--- src/rtl/fpu_divider.sv ---
// -----------------------------------------------------------------------------
// fpu_divider
//   IEEE-754 binary32 divider, o_data = i_data_a / i_data_b.
//   Radix-2 restoring core producing one quotient bit per clock, followed by
//   round-to-nearest-even. Fixed latency, one operation in flight.
//   Denormal inputs are flushed to zero. Results never come out subnormal:
//   underflow gives a signed zero.
//
// Ports
//   i_clk          clock, all state changes on the rising edge
//   i_rst          synchronous active-high reset
//   i_valid        request strobe, taken only while o_ready=1
//   i_data_a       dividend (binary32)
//   i_data_b       divisor  (binary32)
//   o_ready        core idle, a request can be accepted this cycle
//   o_data         quotient, held until the next o_valid
//   o_valid        one-cycle strobe: o_data / o_div_by_zero are new
//   o_div_by_zero  with o_valid: finite nonzero dividend over a zero divisor
// -----------------------------------------------------------------------------
module fpu_divider #(
  parameter int DATA_WIDTH = 32,
  parameter int ITER       = 26
) (
  input  logic                  i_clk,
  input  logic                  i_rst,
  input  logic                  i_valid,
  input  logic [DATA_WIDTH-1:0] i_data_a,
  input  logic [DATA_WIDTH-1:0] i_data_b,
  output logic                  o_ready,
  output logic [DATA_WIDTH-1:0] o_data,
  output logic                  o_valid,
  output logic                  o_div_by_zero
);

  localparam int CNT_W = $clog2(ITER);

  typedef enum logic [1:0] {
    S_IDLE,
    S_DIVIDE,
    S_ROUND,
    S_DONE
  } state_t;

  // ---------------------------------------------------------------------------
  // Operand classification (index 0 = dividend, 1 = divisor)
  // ---------------------------------------------------------------------------
  logic [31:0] w_op   [2];
  logic [7:0]  w_exp  [2];
  logic [22:0] w_frac [2];
  logic        w_zero [2];
  logic        w_inf  [2];
  logic        w_nan  [2];

  assign w_op[0] = i_data_a;
  assign w_op[1] = i_data_b;

  for (genvar gi = 0; gi < 2; gi++) begin : g_classify
    assign w_exp[gi]  = w_op[gi][30:23];
    assign w_frac[gi] = w_op[gi][22:0];
    // A zero exponent field is treated as zero whatever the fraction holds,
    // which is what flushes denormal inputs.
    assign w_zero[gi] = (w_exp[gi] == 8'h00);
    assign w_inf[gi]  = (w_exp[gi] == 8'hFF) && (w_frac[gi] == 23'd0);
    assign w_nan[gi]  = (w_exp[gi] == 8'hFF) && (w_frac[gi] != 23'd0);
  end

  logic w_sign;
  assign w_sign = i_data_a[31] ^ i_data_b[31];

  // Special-case result, decided at accept and carried through the pipeline
  // so specials emerge with the same latency as ordinary quotients.
  logic        w_special;
  logic        w_special_dbz;
  logic [31:0] w_special_data;

  always_comb begin
    w_special      = 1'b1;
    w_special_dbz  = 1'b0;
    w_special_data = 32'h7FC0_0000;
    if (w_nan[0] || w_nan[1] || (w_zero[0] && w_zero[1]) || (w_inf[0] && w_inf[1])) begin
      w_special_data = 32'h7FC0_0000;
    end else if (w_inf[0]) begin
      w_special_data = {w_sign, 8'hFF, 23'd0};
    end else if (w_zero[1]) begin
      w_special_data = {w_sign, 8'hFF, 23'd0};
      w_special_dbz  = 1'b1;
    end else if (w_zero[0] || w_inf[1]) begin
      w_special_data = {w_sign, 31'd0};
    end else begin
      w_special = 1'b0;
    end
  end

  // ---------------------------------------------------------------------------
  // Normal-path setup: pre-normalise so the quotient lands in [1,2)
  // ---------------------------------------------------------------------------
  logic [23:0]       w_ma;
  logic [23:0]       w_mb;
  logic              w_a_lt_b;
  logic signed [9:0] w_exp_init;
  logic [25:0]       w_rem_init;

  assign w_ma     = {1'b1, w_frac[0]};
  assign w_mb     = {1'b1, w_frac[1]};
  assign w_a_lt_b = (w_ma < w_mb);

  assign w_exp_init = $signed({2'b00, w_exp[0]}) - $signed({2'b00, w_exp[1]})
                    + 10'sd127 - (w_a_lt_b ? 10'sd1 : 10'sd0);
  assign w_rem_init = w_a_lt_b ? {1'b0, w_ma, 1'b0} : {2'b00, w_ma};

  // ---------------------------------------------------------------------------
  // Datapath registers
  // ---------------------------------------------------------------------------
  state_t            r_state;
  logic [CNT_W-1:0]  r_cnt;
  logic [25:0]       r_rem;
  logic [23:0]       r_mb;
  logic [25:0]       r_q;
  logic signed [9:0] r_exp;
  logic              r_sign;
  logic              r_special;
  logic              r_special_dbz;
  logic [31:0]       r_special_data;
  logic [23:0]       r_mant;

  // One restoring step. The partial remainder is always below 2*mb, so a
  // single compare/subtract yields each quotient bit.
  logic        w_ge;
  logic [25:0] w_rem_sub;

  assign w_ge      = (r_rem >= {2'b00, r_mb});
  assign w_rem_sub = w_ge ? (r_rem - {2'b00, r_mb}) : r_rem;

  // Round-to-nearest-even on q = {mant[23:0], guard, round}; whatever is left
  // in the remainder acts as the sticky bit.
  logic        w_guard;
  logic        w_round;
  logic        w_sticky;
  logic        w_inc;
  logic [24:0] w_mant_sum;

  assign w_guard    = r_q[1];
  assign w_round    = r_q[0];
  assign w_sticky   = (r_rem != 26'd0);
  assign w_inc      = w_guard & (w_round | w_sticky | r_q[2]);
  assign w_mant_sum = {1'b0, r_q[25:2]} + {24'd0, w_inc};

  // Final packing with overflow to infinity and underflow flushed to zero.
  logic [31:0] w_result;

  always_comb begin
    w_result = {r_sign, r_exp[7:0], r_mant[22:0]};
    if (r_special) begin
      w_result = r_special_data;
    end else if (r_exp >= 10'sd255) begin
      w_result = {r_sign, 8'hFF, 23'd0};
    end else if (r_exp <= 10'sd0) begin
      w_result = {r_sign, 31'd0};
    end
  end

  // ---------------------------------------------------------------------------
  // Control FSM with registered outputs
  // ---------------------------------------------------------------------------
  always_ff @(posedge i_clk) begin
    if (i_rst) begin
      r_state        <= S_IDLE;
      r_cnt          <= '0;
      r_rem          <= '0;
      r_mb           <= '0;
      r_q            <= '0;
      r_exp          <= '0;
      r_sign         <= 1'b0;
      r_special      <= 1'b0;
      r_special_dbz  <= 1'b0;
      r_special_data <= '0;
      r_mant         <= '0;
      o_ready        <= 1'b1;
      o_data         <= '0;
      o_valid        <= 1'b0;
      o_div_by_zero  <= 1'b0;
    end else begin
      o_valid <= 1'b0;
      case (r_state)
        S_IDLE: begin
          if (i_valid && o_ready) begin
            r_state        <= S_DIVIDE;
            r_cnt          <= '0;
            r_rem          <= w_rem_init;
            r_mb           <= w_mb;
            r_q            <= '0;
            r_exp          <= w_exp_init;
            r_sign         <= w_sign;
            r_special      <= w_special;
            r_special_dbz  <= w_special_dbz;
            r_special_data <= w_special_data;
            o_ready        <= 1'b0;
            o_div_by_zero  <= 1'b0;
          end
        end

        S_DIVIDE: begin
          r_q   <= {r_q[24:0], w_ge};
          r_rem <= w_rem_sub << 1;
          r_cnt <= r_cnt + 1'b1;
          if (r_cnt == CNT_W'(ITER - 1)) begin
            r_state <= S_ROUND;
          end
        end

        S_ROUND: begin
          // A carry out of the 24-bit significand means it rounded up to 2.0.
          if (w_mant_sum[24]) begin
            r_mant <= 24'h80_0000;
            r_exp  <= r_exp + 10'sd1;
          end else begin
            r_mant <= w_mant_sum[23:0];
          end
          r_state <= S_DONE;
        end

        S_DONE: begin
          o_data        <= w_result;
          o_div_by_zero <= r_special & r_special_dbz;
          o_valid       <= 1'b1;
          o_ready       <= 1'b1;
          r_state       <= S_IDLE;
        end

        default: begin
          r_state <= S_IDLE;
          o_ready <= 1'b1;
        end
      endcase
    end
  end

endmodule

--- config.mk ---
export PLATFORM = ihp-sg13g2
export DESIGN_NAME = fpu_divider
export DESIGN_NICKNAME = d
export VERILOG_FILES = /design/src/rtl/fpu_divider.sv
export SDC_FILE = /design/constraint.sdc
export NUM_CORES = 1
export LEC_CHECK = 0
export ABC_CLOCK_PERIOD_IN_PS = 1950
export BUFFER_PORTS_ARGS = -buffer_cell sg13g2_buf_2
export CORE_ASPECT_RATIO = 0.5
export CORE_MARGIN = 20
export CORE_UTILIZATION = 55
export CTS_CLUSTER_DIAMETER = 200
export DETAILED_ROUTE_END_ITERATION = 6
export PLACE_DENSITY = 0.88
export RECOVER_POWER = 25
export REMOVE_ABC_BUFFERS = 1
export SLEW_MARGIN = 20
export SYNTH_ARGS = -nofsm -noshare
export SYNTH_HDL_FRONTEND = slang
export SYNTH_SLANG_ARGS = --single-unit
--- constraint.sdc ---
create_clock -name i_clk -period 1.95 [get_ports i_clk]
set_input_delay 0.195 -clock i_clk [delete_from_list [all_inputs] [get_ports i_clk]]
set_output_delay 0.195 -clock i_clk [all_outputs]
set_load 0.02 [all_outputs]
==> qor_table.md, run 1 <==
| Result | This run | Unit |
|---|---|---|
| Outcome | complete, but fails checks | - |
| Violated checks | max-fanout violations, negative setup slack | - |
| Placed Instance Area | 21300 | um2 |
| Most frequent cells in the layout | sg13g2_buf_1, sg13g2_tiehi, sg13g2_dfrbpq_1 | - |
| Post-synthesis average cell area | 14.2 | um2 |
| Depth of the worst hold-timing path | 3 | - |
| Util after Layout | 0.731 | - |
| Chain of cells forming the critical path | nand2b_2 -> a221oi_1 -> or4_1 -> a21oi_2 -> o21ai_1 -> a22oi_1 -> or3_2 -> buf_1 -> a221oi_1 -> or3_1 -> buf_8 -> buf_16 -> buf_16 -> a21oi_2 -> xnor2_1 -> o21ai_1 | - |
| Kind of critical path | flip-flop to flip-flop | - |
| Kind of path behind the tightest hold check | primary input to flip-flop | - |
| Leading cell type in the layout, fill and taps excluded | sg13g2_buf_1 | - |
| CTS tree | built | - |
| Pint | 9.84 | mW |
| Residual DRC | 0 | - |
| Clock slew at reported path FFs | 0.03 | ns |
| Synth unique cells | 38 | - |
| Hold Crit Endpoint | r_mb[16] | - |
| Vias | 11511 | - |
| DR pass1 iterations | 5 | - |
| Startpoint Class | flip-flop | - |
| Net count, final | 1848 | - |
| Logic depth of the worst register-to-register path | 16 | - |
| Worst Max-Slew Pin Slew | 0.488 | ns |
| Cell count after synthesis | 1316 | - |
| Drt initial violations | 1058 | - |
| Clock root buffer | sg13g2_buf_8 | - |
| Global-route wire length before repair | 71400 | um |
| Largest net degree at the start of global routing | 17 | - |
| Syn Std Cell Area | 18700 | um2 |
| Fraction of final layout cells sized beyond drive strength 1 | 0.122 | - |
| Maximum capacitance violations | 0 | - |
| Count of antenna-violating nets left after detailed routing | 0 | - |
| Detailed-route vias per instance | 6.46 | - |
| Ratio of total power to cell area | 596 | nW/um2 |
| Number of warnings issued by yosys | 1 | - |
| Slowest cell on the critical path | sg13g2_or3_2 | - |
| Floorplan die width | 300 | um |
| Period minus WS final | 2.46 | ns |
| Placeable core region | 32500 | um2 |
| Count of buffers inserted at the top-level ports | 101 | - |
| Multi-input combinational cell area | 9700 | um2 |
| Worst slew margin relative to its limit | 0.805 | - |
| Reg-to-Reg Start | r_rem[0] | - |
| Max Clock Skew | 0.0115 | ns |
| Pre-CTS worst setup slack | -0.422 | ns |
| Taps Inserted | 0 | - |
| Clock sinks | 157 | - |
| Final setup violation count | 30 | - |
| Effective utilization at floorplan | 0.575 | - |
| Source of the worst hold timing path | i_data_b[16] | - |
| Die height | 170 | um |
| Switching power of the nets | 4.29 | mW |
| Fraction of power consumed by the clock network | 0.253 | - |
| Part of the power in combinational logic | 0.374 | - |
| GRT Residual Overflow | 0 | - |
| Critical path data required time | 2.18 | ns |
| Initial antenna violation count | 0 | - |
| Pins over their fanout limit | 1 | - |
| Wirelength, routed | 47500 | um |
| Worst IR drop on VDD | 13500 | uV |
| Terminus of the critical flop-to-flop path | r_rem[7] | - |
| CTS Buf Count | 49 | - |
| Insertion delay to the later sink of the worst-skew pair | 0.38 | ns |
| Flop2flop setup slack | -0.51 | ns |
| Fraction of power spent switching nets | 0.304 | - |
| Sum of negative setup slack | -11.19 | ns |
| CP endpoint kind | flip-flop | - |
| Routed wire length per instance | 26.6 | um |
| Number of H-tree branching levels | 5 | - |
| Full die area | 51100 | um2 |
| Final hold violations | 0 | - |
| Clk buf depth | 3 | - |
| Routability cong. | 0.471 | - |
| Sequential cell area | 7710 | um2 |
| FF+latch count, synth | 157 | - |
| RSZ-0062 raised after global routing | true | - |
| Post-route cell area | 23700 | um2 |
| Setup slack after layout | -0.514 | ns |
| Highest attainable clock frequency | 406 | MHz |
| GR Util All Layers | 0.117 | - |
| Arrival time of data at the critical path endpoint | 2.70 | ns |
| Largest stage delay, worst path | 0.22 | ns |
| Number of global-route vias before repair | 10538 | - |
| Total inserted antenna cells | 0 | - |
| Estimated wirelength of the detail-placed design | 34000 | um |
| Fin crit share | 1.26 | - |
| Highest net fanout along the worst path | 8 | - |
| Reg power frac | 0.372 | - |
| Number of buffers inserted for hold repair after clock tree synthesis | 0 | - |
| Sequential element share of the synthesized area | 0.412 | - |
| Final Max Tran Viols | 0 | - |
| Leakage power figure | 720 | nW |
| Number of filler cells placed in the layout | 1378 | - |
| Area growth syn-to-layout | 27.2 | % |
| Placement row count | 33 | - |
| Top-Level Pins | 102 | - |
[routing by layer]
layer / track usage / wire [um] / vias up
Metal1: - / - / 5412
Metal5: 0 / 41 / -
Metal2: 0.325 / 24200 / 5184
Metal3: 0.156 / 17600 / 900
Metal4: 0.00950 / 5650 / 15
[power by group through the flow]
| stage | logic (mW) | clock network, mW | registers [mW] |
|---|---|---|---|
| 6_report | 5.29 | 3.58 | 5.26 |
| 5_1_grt | 5.68 | 3.74 | 5.29 |
| 2_1_floorplan | 2.52 | 0 | 5.26 |
| 4_1_cts | 4.73 | 3.58 | 5.22 |
| 3_3_place_gp | 3.90 | 0 | 5.23 |
| 3_5_place_dp | 4.10 | 0 | 5.25 |
[worst max-delay path, delay by kind of cell (launching register included)]
| family | cells | cell delay (ns) |
|---|---|---|
| and+or+nand+nor | 4 | 0.69 |
| xor gates and xnor gates | 1 | 0.11 |
| buffers and inverters | 4 | 0.33 |
| DFF | 1 | 0.17 |
| AOI/OAI and AO/OA | 7 | 1.02 |
[synth_stat cells]
cell type | count | share of area
sg13g2_nand3b_1 | 5 | 0.0034
sg13g2_buf_2 | 18 | 0.0088
sg13g2_nand3_1 | 24 | 0.012
sg13g2_a21oi_1 | 110 | 0.054
sg13g2_xnor2_1 | 57 | 0.044
sg13g2_buf_4 | 3 | 0.0023
sg13g2_nor2b_1 | 36 | 0.018
sg13g2_and3_1 | 6 | 0.0041
sg13g2_nand2b_2 | 2 | 0.0016
sg13g2_nor2_2 | 2 | 0.0012
sg13g2_a22oi_1 | 83 | 0.048
sg13g2_a21oi_2 | 3 | 0.0023
sg13g2_mux2_1 | 17 | 0.017
sg13g2_inv_1 | 74 | 0.022
sg13g2_o21ai_1 | 109 | 0.053
sg13g2_nand2_1 | 119 | 0.046
sg13g2_and2_1 | 20 | 0.0097
sg13g2_nor4_1 | 31 | 0.018
sg13g2_nor3_1 | 38 | 0.018
sg13g2_buf_8 | 6 | 0.0076
sg13g2_or2_1 | 11 | 0.0054
sg13g2_tiehi | 1 | 0.00039
sg13g2_a21o_1 | 11 | 0.0075
sg13g2_buf_1 | 91 | 0.035
sg13g2_or3_2 | 1 | 0.00078
sg13g2_nor2_1 | 135 | 0.053
sg13g2_nand2b_1 | 59 | 0.029
sg13g2_or4_1 | 7 | 0.0054
sg13g2_dfrbpq_1 | 157 | 0.41
sg13g2_buf_16 | 1 | 0.0024
sg13g2_and4_1 | 6 | 0.0047
sg13g2_nand4_1 | 16 | 0.0093
sg13g2_or3_1 | 4 | 0.0027
sg13g2_and4_2 | 1 | 0.00088
sg13g2_nor3_2 | 1 | 0.00088
sg13g2_a221oi_1 | 23 | 0.018
sg13g2_xor2_1 | 27 | 0.021
sg13g2_nor4_2 | 1 | 0.0012
[how the worst max path moves through the flow]
stage	from	to	slack (ns)
final	r_rem[0]	r_rem[7]	-0.51
after global routing	r_rem[0]	r_rem[22]	-0.57
after CTS	r_rem[0]	r_rem[22]	-0.27
after detailed placement	i_data_b[11]	r_exp[8]	-0.42
after global placement	i_data_b[11]	r_exp[4]	-0.31
after floorplan	r_state[0]	r_exp[6]	-0.47
[logic make-up after synthesis]
group	Yosys count	synth area share
AND/OR/NAND/NOR	525	0.245
multiplexers	17	0.0165
AO/OA/AOI/OAI	339	0.183
buffers and inverters	193	0.0781
flip-flops	157	0.412
XOR/XNOR	84	0.0654
other	1	0.000389
[stage by stage]
step | cells | power (mW) | hold slack (ns)
CTS | 1742 | 13.5 | 0.00949
detailed placement | 1679 | 9.35 | 0.282
finish | 1782 | 14.1 | 0.0187
global placement | 1679 | 9.13 | 0.275
floorplan | 1353 | 7.78 | 0.248
global route | 1782 | 14.7 | 0.00944
[area by class of cell]
cell class              instances  area share
clock inverters                 3    0.000688
repair buffers                377       0.137
clock buffers                  49      0.0634
multi-input cells             965       0.409
inverters                      74      0.0170
tie cells                     157      0.0480
flip-flops and latches        157       0.325
[repair_timing]
item | 4_1_cts | 5_1_grt
gates resized for setup | 36 | 55
setup buffers | 16 | 44
endpoints found under the setup margin | 39 | 70
pin swaps | 28 | 41
[flip-flops by register name, summed over array words and instances, names as in the netlist]
signal,flops
r_exp,10
r_sign,1
o_data,32
o_ready,1
o_div_by_zero,1
r_state,2
r_mant,23
r_q,26
r_rem,26
r_special_dbz,1
r_special,1
r_cnt,5
r_special_data,3
r_mb,24
o_valid,1
No activity file was read; power rests on OpenSTA's default activity.
==> run 2: changes to the inputs <==
==> constraint.sdc (replaced) <==
create_clock -name i_clk -period 1.95 [get_ports i_clk]
set_input_delay 0.39 -clock i_clk [delete_from_list [all_inputs] [get_ports i_clk]]
set_output_delay 0.39 -clock i_clk [all_outputs]
set_load 0.02 [all_outputs]
==> run 2 against run 1 <==
The flow still finishes with violations (max-fanout violations, negative setup slack). Clock skew is 0.0031 ns higher. Maximum frequency increased by 1.3%. Non-clock buffer count rose by 32. Flip-flop and latch count is the same. Worst setup slack improved by 0.032 ns. Via count rose by 2.1%. Count of clock-buffer cells in the layout stayed put. Critical path depth shrank 1. Core utilization grew 0.54 points. Register-to-register slack better by 0.03 ns. Largest cell class unchanged. Largest power group is now sequential cells.
==> qor_table.md, run 2 (synthesized netlist as in run 1, its figures left out) <==
| Result | This run | Unit |
|---|---|---|
| Largest register FFs | 32 | - |
| Residual DRC | 0 | - |
| Arrival time of data at the critical path endpoint | 2.66 | ns |
| Clock sinks | 157 | - |
| Pins over their fanout limit | 1 | - |
| Pint | 9.66 | mW |
| Total inserted antenna cells | 0 | - |
| Depth of the worst hold-timing path | 3 | - |
| Register containing the most flip-flops in the final layout | o_data | - |
| Final hold violations | 0 | - |
| Leakage power figure | 707 | nW |
| Setup slack after layout | -0.482 | ns |
| Reg-to-Reg Start | r_rem[2] | - |
| Outcome | complete, but fails checks | - |
| Kind of critical path | flip-flop to flip-flop | - |
| Startpoint Class | flip-flop | - |
| Fin crit share | 1.25 | - |
| DR pass1 iterations | 5 | - |
| Most frequent cells in the layout | sg13g2_buf_1, sg13g2_tiehi, sg13g2_dfrbpq_1 | - |
| Power after layout | 14.0 | mW |
| Fraction of power consumed by the clock network | 0.257 | - |
| Vias | 11747 | - |
| Fraction of final layout cells sized beyond drive strength 1 | 0.122 | - |
| Number of H-tree branching levels | 5 | - |
| Die height | 170 | um |
| Number of buffers inserted for hold repair after clock tree synthesis | 0 | - |
| Routed wire length per instance | 27.0 | um |
| Worst IR drop on VDD | 11400 | uV |
| Clk buf depth | 3 | - |
| Count of antenna-violating nets left after detailed routing | 0 | - |
| Flop2flop setup slack | -0.48 | ns |
| Clock slew at reported path FFs | 0.03 | ns |
| GR Util All Layers | 0.122 | - |
| Placeable core region | 32500 | um2 |
| Full die area | 51100 | um2 |
| CP endpoint kind | flip-flop | - |
| Fraction of power spent switching nets | 0.308 | - |
| Number of global-route vias before repair | 10879 | - |
| CTS Buf Count | 49 | - |
| Effective utilization at floorplan | 0.575 | - |
| Kind of path behind the tightest hold check | primary input to flip-flop | - |
| Util after Layout | 0.736 | - |
| Critical path data required time | 2.18 | ns |
| Post-route cell area | 23900 | um2 |
| Switching power of the nets | 4.31 | mW |
| Max Clock Skew | 0.0146 | ns |
| Placed Instance Area | 21700 | um2 |
| Maximum capacitance violations | 0 | - |
| Leading cell type in the layout, fill and taps excluded | sg13g2_buf_1 | - |
| Routability cong. | 0.502 | - |
| Highest net fanout along the worst path | 4 | - |
| Taps Inserted | 0 | - |
| Pre-CTS worst setup slack | -0.417 | ns |
| CTS tree | built | - |
| RSZ-0062 raised after global routing | true | - |
| Period minus WS final | 2.43 | ns |
| Placement row count | 33 | - |
| Net count, final | 1880 | - |
| Wirelength, routed | 49100 | um |
| Reg power frac | 0.378 | - |
| Largest net degree at the start of global routing | 17 | - |
| Initial antenna violation count | 0 | - |
| Highest attainable clock frequency | 411 | MHz |
| Hold Crit Endpoint | r_mb[16] | - |
| Worst slew margin relative to its limit | 0.817 | - |
| Violated checks | max-fanout violations, negative setup slack | - |
| Insertion delay to the later sink of the worst-skew pair | 0.38 | ns |
| Logic depth of the worst register-to-register path | 15 | - |
| Terminus of the critical flop-to-flop path | r_rem[3] | - |
| Final setup violation count | 28 | - |
| GRT Residual Overflow | 0 | - |
| Drt initial violations | 1214 | - |
| Top Registers | o_data x32, r_q x26, r_rem x26 | - |
| Detailed-route vias per instance | 6.48 | - |
| Clock root buffer | sg13g2_buf_8 | - |
| Estimated wirelength of the detail-placed design | 34900 | um |
| Worst Max-Slew Pin Slew | 0.459 | ns |
| Final Max Tran Viols | 0 | - |
| Floorplan die width | 300 | um |
| Area growth syn-to-layout | 28.1 | % |
| Global-route wire length before repair | 73900 | um |
| Part of the power in combinational logic | 0.365 | - |
| Top-Level Pins | 102 | - |
| Ratio of total power to cell area | 584 | nW/um2 |
| Source of the worst hold timing path | i_data_b[16] | - |
| Count of buffers inserted at the top-level ports | 101 | - |
[run 2: area by class of cell]
class / instances / area (um2)
fill: 1384 / 8560
sequential: 157 / 7710
timing repair buffer: 409 / 3420
clock buffer: 49 / 1500
multi-input combinational: 965 / 9700
inverter: 74 / 403
clock inverter: 3 / 16.3
tie: 157 / 1140
[run 2: power by group through the flow]
| stage | sequential (mW) | combinational [mW] | clock (mW) |
|---|---|---|---|
| finish | 5.28 | 5.10 | 3.59 |
| global route | 5.30 | 5.45 | 3.74 |
| CTS | 5.23 | 4.59 | 3.58 |
| detailed placement | 5.25 | 4.14 | 0 |
| global placement | 5.23 | 3.91 | 0 |
| floorplan | 5.26 | 2.52 | 0 |
[run 2: metrics by stage]
step | TNS (ns) | hold WS (ns) | cells
after floorplan | -16.27 | 0.275 | 1353
after global placement | -5.33 | 0.274 | 1722
after detailed placement | -9.61 | 0.282 | 1722
after CTS | -6.13 | 0.221 | 1792
after global routing | -13.70 | 0.225 | 1814
final | -9.93 | 0.226 | 1814
[run 2: what timing repair did]
action | CTS | global route
gates resized for setup | 29 | 56
setup buffers | 20 | 27
pin swaps | 30 | 36
setup endpoints to repair | 50 | 68
[run 2: layer usage]
layer	vias to the layer above	wire, um	global-route usage
Metal2	5294	24600	0.327
Metal5	-	170	0
Metal1	5482	-	-
Metal3	936	18200	0.166
Metal4	35	6120	0.0139
[run 2: worst max-delay path, stage by stage (launching register included)]
cell and delay [ns]:
sg13g2_dfrbpq_2 0.20, sg13g2_or2_1 0.12, sg13g2_a221oi_1 0.15, sg13g2_or4_1 0.17, sg13g2_a21oi_2 0.08, sg13g2_o21ai_1 0.21
sg13g2_a22oi_1 0.17, sg13g2_or3_2 0.22, sg13g2_a221oi_1 0.20, sg13g2_or3_1 0.17, sg13g2_buf_8 0.09, sg13g2_buf_1 0.11
sg13g2_buf_8 0.10, sg13g2_a21oi_2 0.06, sg13g2_xnor2_1 0.12, sg13g2_o21ai_1 0.11
[run 2: how the worst max path moves through the flow]
| stage | startpoint | endpoint | slack, ns |
|---|---|---|---|
| detailed placement | i_data_b[11] | r_exp[8] | -0.42 |
| floorplan | i_data_b[11] | r_rem[22] | -0.59 |
| CTS | r_rem[0] | r_rem[25] | -0.26 |
| global route | r_rem[1] | r_rem[3] | -0.58 |
| finish | r_rem[2] | r_rem[3] | -0.48 |
| global placement | i_data_b[22] | r_exp[4] | -0.32 |
==> run 3: changes to the inputs <==
--- a/config.mk
+++ b/config.mk
@@ -5,14 +5,15 @@
 export SDC_FILE = /design/constraint.sdc
 export NUM_CORES = 1
 export LEC_CHECK = 0
+export ABC_AREA = 1
 export ABC_CLOCK_PERIOD_IN_PS = 1950
 export BUFFER_PORTS_ARGS = -buffer_cell sg13g2_buf_2
 export CORE_ASPECT_RATIO = 0.5
 export CORE_MARGIN = 20
-export CORE_UTILIZATION = 55
+export CORE_UTILIZATION = 54
 export CTS_CLUSTER_DIAMETER = 200
 export DETAILED_ROUTE_END_ITERATION = 6
-export PLACE_DENSITY = 0.88
+export PLACE_DENSITY = 0.87
 export RECOVER_POWER = 25
 export REMOVE_ABC_BUFFERS = 1
 export SLEW_MARGIN = 20
==> run 3 against run 2 <==
Via count rose by 0.81%. Critical path depth rose by 6. Non-clock buffer count rose by 13. Maximum frequency fell by 4.4%. Final area rose by 0.30%. The run still ends with max-fanout violations, negative setup slack unresolved.
==> qor_table.md, run 3 <==
| Result | This run | Unit |
|---|---|---|
| Routed wire length per instance | 25.9 | um |
| Source of the worst hold timing path | i_data_b[19] | - |
| Startpoint Class | flip-flop | - |
| Number of warnings issued by yosys | 1 | - |
| Residual DRC | 0 | - |
| Taps Inserted | 0 | - |
| Post-synthesis average cell area | 13.2 | um2 |
| Most frequent cells in the layout | sg13g2_buf_1, sg13g2_inv_1, sg13g2_nand2_1 | - |
| FF+latch count, synth | 157 | - |
| Effective utilization at floorplan | 0.556 | - |
| Floorplan die width | 296 | um |
| Placeable core region | 31900 | um2 |
| Slowest cell on the critical path | sg13g2_dfrbpq_1 | - |
| Worst slew margin relative to its limit | 0.836 | - |
| Total inserted antenna cells | 0 | - |
| Gate family responsible for the most delay along the worst path | simple AND/OR/NAND/NOR gates | - |
| Register containing the most flip-flops in the final layout | o_data | - |
| Cell count after synthesis | 1340 | - |
| Critical path data required time | 2.20 | ns |
| Kind of critical path | flip-flop to flip-flop | - |
| RSZ-0062 raised after global routing | true | - |
| Highest net fanout along the worst path | 5 | - |
| CP endpoint kind | flip-flop | - |
| Top Registers | o_data x32, r_q x26, r_rem x26 | - |
| Total stage count of the critical path | 21 | - |
| Fin crit share | 1.30 | - |
| Largest net degree at the start of global routing | 17 | - |
| Insertion delay to the later sink of the worst-skew pair | 0.38 | ns |
| Full die area | 49900 | um2 |
| Placed Instance Area | 21400 | um2 |
| CTS tree | built | - |
| Chain of cells forming the critical path | inv_2 -> nand3_1 -> nor2_2 -> nand2_2 -> nor2_2 -> nor3_2 -> nand4_1 -> nor3_2 -> nand4_1 -> nor3_2 -> nand4_1 -> nor3_2 -> nand4_1 -> nor3_2 -> nand4_1 -> buf_2 -> nand2_2 -> buf_8 -> nand2_2 -> nand2_2 -> nor2_2 | - |
| GR Util All Layers | 0.122 | - |
| Final hold violations | 0 | - |
| Clock root buffer | sg13g2_buf_8 | - |
| Primary FF master, synth | sg13g2_dfrbpq_1 | - |
| CTS Buf Count | 49 | - |
| Number of global-route vias before repair | 10799 | - |
| Top-area cell type share of the netlist area | 0.433 | - |
| Arrival time of data at the critical path endpoint | 2.80 | ns |
| Synth cell count leaders | sg13g2_nand2_1, sg13g2_inv_1, sg13g2_a21oi_1 | - |
| Violated checks | max-fanout violations, negative setup slack | - |
| Worst Max-Slew Pin Slew | 0.412 | ns |
| Global-route wire length before repair | 73200 | um |
| Wirelength, routed | 49500 | um |
| Largest register FFs | 32 | - |
| Net count, final | 1974 | - |
| Leakage power figure | 688 | nW |
| Highest attainable clock frequency | 393 | MHz |
| Max Clock Skew | 0.0161 | ns |
| Number of H-tree branching levels | 5 | - |
| Kind of path behind the tightest hold check | primary input to flip-flop | - |
| Count of buffers inserted at the top-level ports | 101 | - |
| Count of antenna-violating nets left after detailed routing | 0 | - |
| Setup slack after layout | -0.595 | ns |
| Post-route cell area | 24000 | um2 |
| Largest stage delay, worst path | 0.21 | ns |
| GRT Residual Overflow | 0 | - |
| Outcome | complete, but fails checks | - |
| Vias | 11842 | - |
| Launching element of the worst setup path | r_rem[20] | - |
| Initial antenna violation count | 0 | - |
| Logic depth of the worst register-to-register path | 21 | - |
| Sequential element share of the synthesized area | 0.433 | - |
| Fraction of final layout cells sized beyond drive strength 1 | 0.180 | - |
| Worst slack on hold paths | 0.233 | ns |
| Reg-to-Reg Start | r_rem[20] | - |
| Largest area contributor in the synthesized netlist | sg13g2_dfrbpq_1 | - |
| Clk buf depth | 3 | - |
| Clock slew at reported path FFs | 0.03 | ns |
| Buf/Inv on CP | 3 | - |
| Leading cell type in the layout, fill and taps excluded | sg13g2_buf_1 | - |
| Detailed-route vias per instance | 6.21 | - |
| Sum of negative setup slack | -18.94 | ns |
| DR pass1 iterations | 5 | - |
| Synth unique cells | 32 | - |
| Worst IR drop on VDD | 9520 | uV |
| Estimated wirelength of the detail-placed design | 32000 | um |
| Drt initial violations | 1218 | - |
| Top-Level Pins | 102 | - |
| Die height | 168 | um |
| Most repeated cell in the gate-level netlist after synthesis | sg13g2_nand2_1 | - |
| Clock sinks | 157 | - |
| Number of filler cells placed in the layout | 1294 | - |
| Dominant cells by area after synthesis | sg13g2_dfrbpq_1, sg13g2_a21oi_1, sg13g2_o21ai_1 | - |
| Ratio of total power to cell area | 545 | nW/um2 |
| Final setup violation count | 44 | - |
| Area growth syn-to-layout | 35.0 | % |
| Final Max Tran Viols | 0 | - |
| Syn Std Cell Area | 17800 | um2 |
| Period minus WS final | 2.54 | ns |
| Pins over their fanout limit | 1 | - |
| Placement row count | 33 | - |
| Routability cong. | 0.491 | - |
| Maximum capacitance violations | 0 | - |
| Depth of the worst hold-timing path | 3 | - |
## run 3: cell types whose count changed in the layout (fill, tap and decap cells not counted), moves of 35 or more
cell and delta:
sg13g2_a22oi_1 -41, sg13g2_a21oi_1 +35, sg13g2_nand2_2 +39, sg13g2_inv_1 +92
sg13g2_nand2_1 +43, sg13g2_o21ai_1 +46
## run 3: area by class of cell
| type | instances | area, um2 | area share |
|---|---|---|---|
| Clock buffer | 49 | 1500 | 0.0628 |
| Multi-Input combinational cell | 938 | 8830 | 0.368 |
| Sequential cell | 157 | 7730 | 0.322 |
| Clock inverter | 3 | 16.3 | 0.000681 |
| Timing Repair Buffer | 422 | 3710 | 0.155 |
| Inverter | 182 | 1050 | 0.0438 |
| Tie cell | 157 | 1140 | 0.0475 |
## run 3: power breakdown
group / total [mW] / internal [mW] / switching (mW)
combinational: 4.39 / 1.84 / 2.55
sequential: 5.05 / 4.87 / 0.182
clock: 3.62 / 2.44 / 1.18
## run 3: worst register-to-register path: stages (launching register included)
cell	delay, ns
sg13g2_dfrbpq_1	0.21
sg13g2_inv_2	0.05
sg13g2_nand3_1	0.07
sg13g2_nor2_2	0.05
sg13g2_nand2_2	0.03
sg13g2_nor2_2	0.05
sg13g2_nor3_2	0.11
sg13g2_nand4_1	0.18
sg13g2_nor3_2	0.16
sg13g2_nand4_1	0.20
sg13g2_nor3_2	0.14
sg13g2_nand4_1	0.16
sg13g2_nor3_2	0.11
sg13g2_nand4_1	0.17
sg13g2_nor3_2	0.15
sg13g2_nand4_1	0.13
sg13g2_buf_2	0.12
sg13g2_nand2_2	0.08
sg13g2_buf_8	0.10
sg13g2_nand2_2	0.05
sg13g2_nand2_2	0.04
sg13g2_nor2_2	0.04
## run 3: layer usage
metal / global-route usage / wire length, um / part of all wire / up-vias
Metal4: 0.0185 / 7380 / 0.15 / 25
Metal1: - / - / - / 5531
Metal5: 0 / 153 / 0.0031 / -
Metal2: 0.341 / 24800 / 0.50 / 5279
Metal3: 0.155 / 17200 / 0.35 / 1007
## run 3: what timing repair did
item / 4_1_cts / 5_1_grt
cloned: 0 / 0
pin swaps: 14 / 22
resized for setup: 93 / 55
setup endpoints to repair: 41 / 78
setup buffers: 45 / 24
hold buffers: 0 / 0
## run 3: metrics by stage
stage                     setup slack [ns]  utilization  total power [mW]  cells
final                               -0.595        0.751              13.1   1908
after CTS                           -0.391        0.744              12.5   1904
after global placement              -0.409        0.670              8.04   1807
after global routing                -0.818        0.751              13.5   1908
after detailed placement            -0.540        0.670              8.19   1807
after floorplan                     -0.794            -              6.93   1434
## run 3: logic make-up (layout without fill, tap and decap cells)
family                 after synthesis  in the layout  share of synthesized area
XOR/XNOR                            53             53                     0.0433
other                                1            157                   0.000409
AND/OR/NAND/NOR                    512            512                      0.237
flip-flops                         157            157                      0.433
AO/OA/AOI/OAI                      373            373                      0.198
buffers and inverters              244            656                     0.0879
## run 3: path summary, 6_finish.rpt
check                    end  slack (ns)
setup reg to reg    r_exp[7]       -0.59
hold reg to reg   o_data[23]        0.29
hold / removal      r_mb[19]        0.23
setup / recovery    r_exp[7]       -0.59
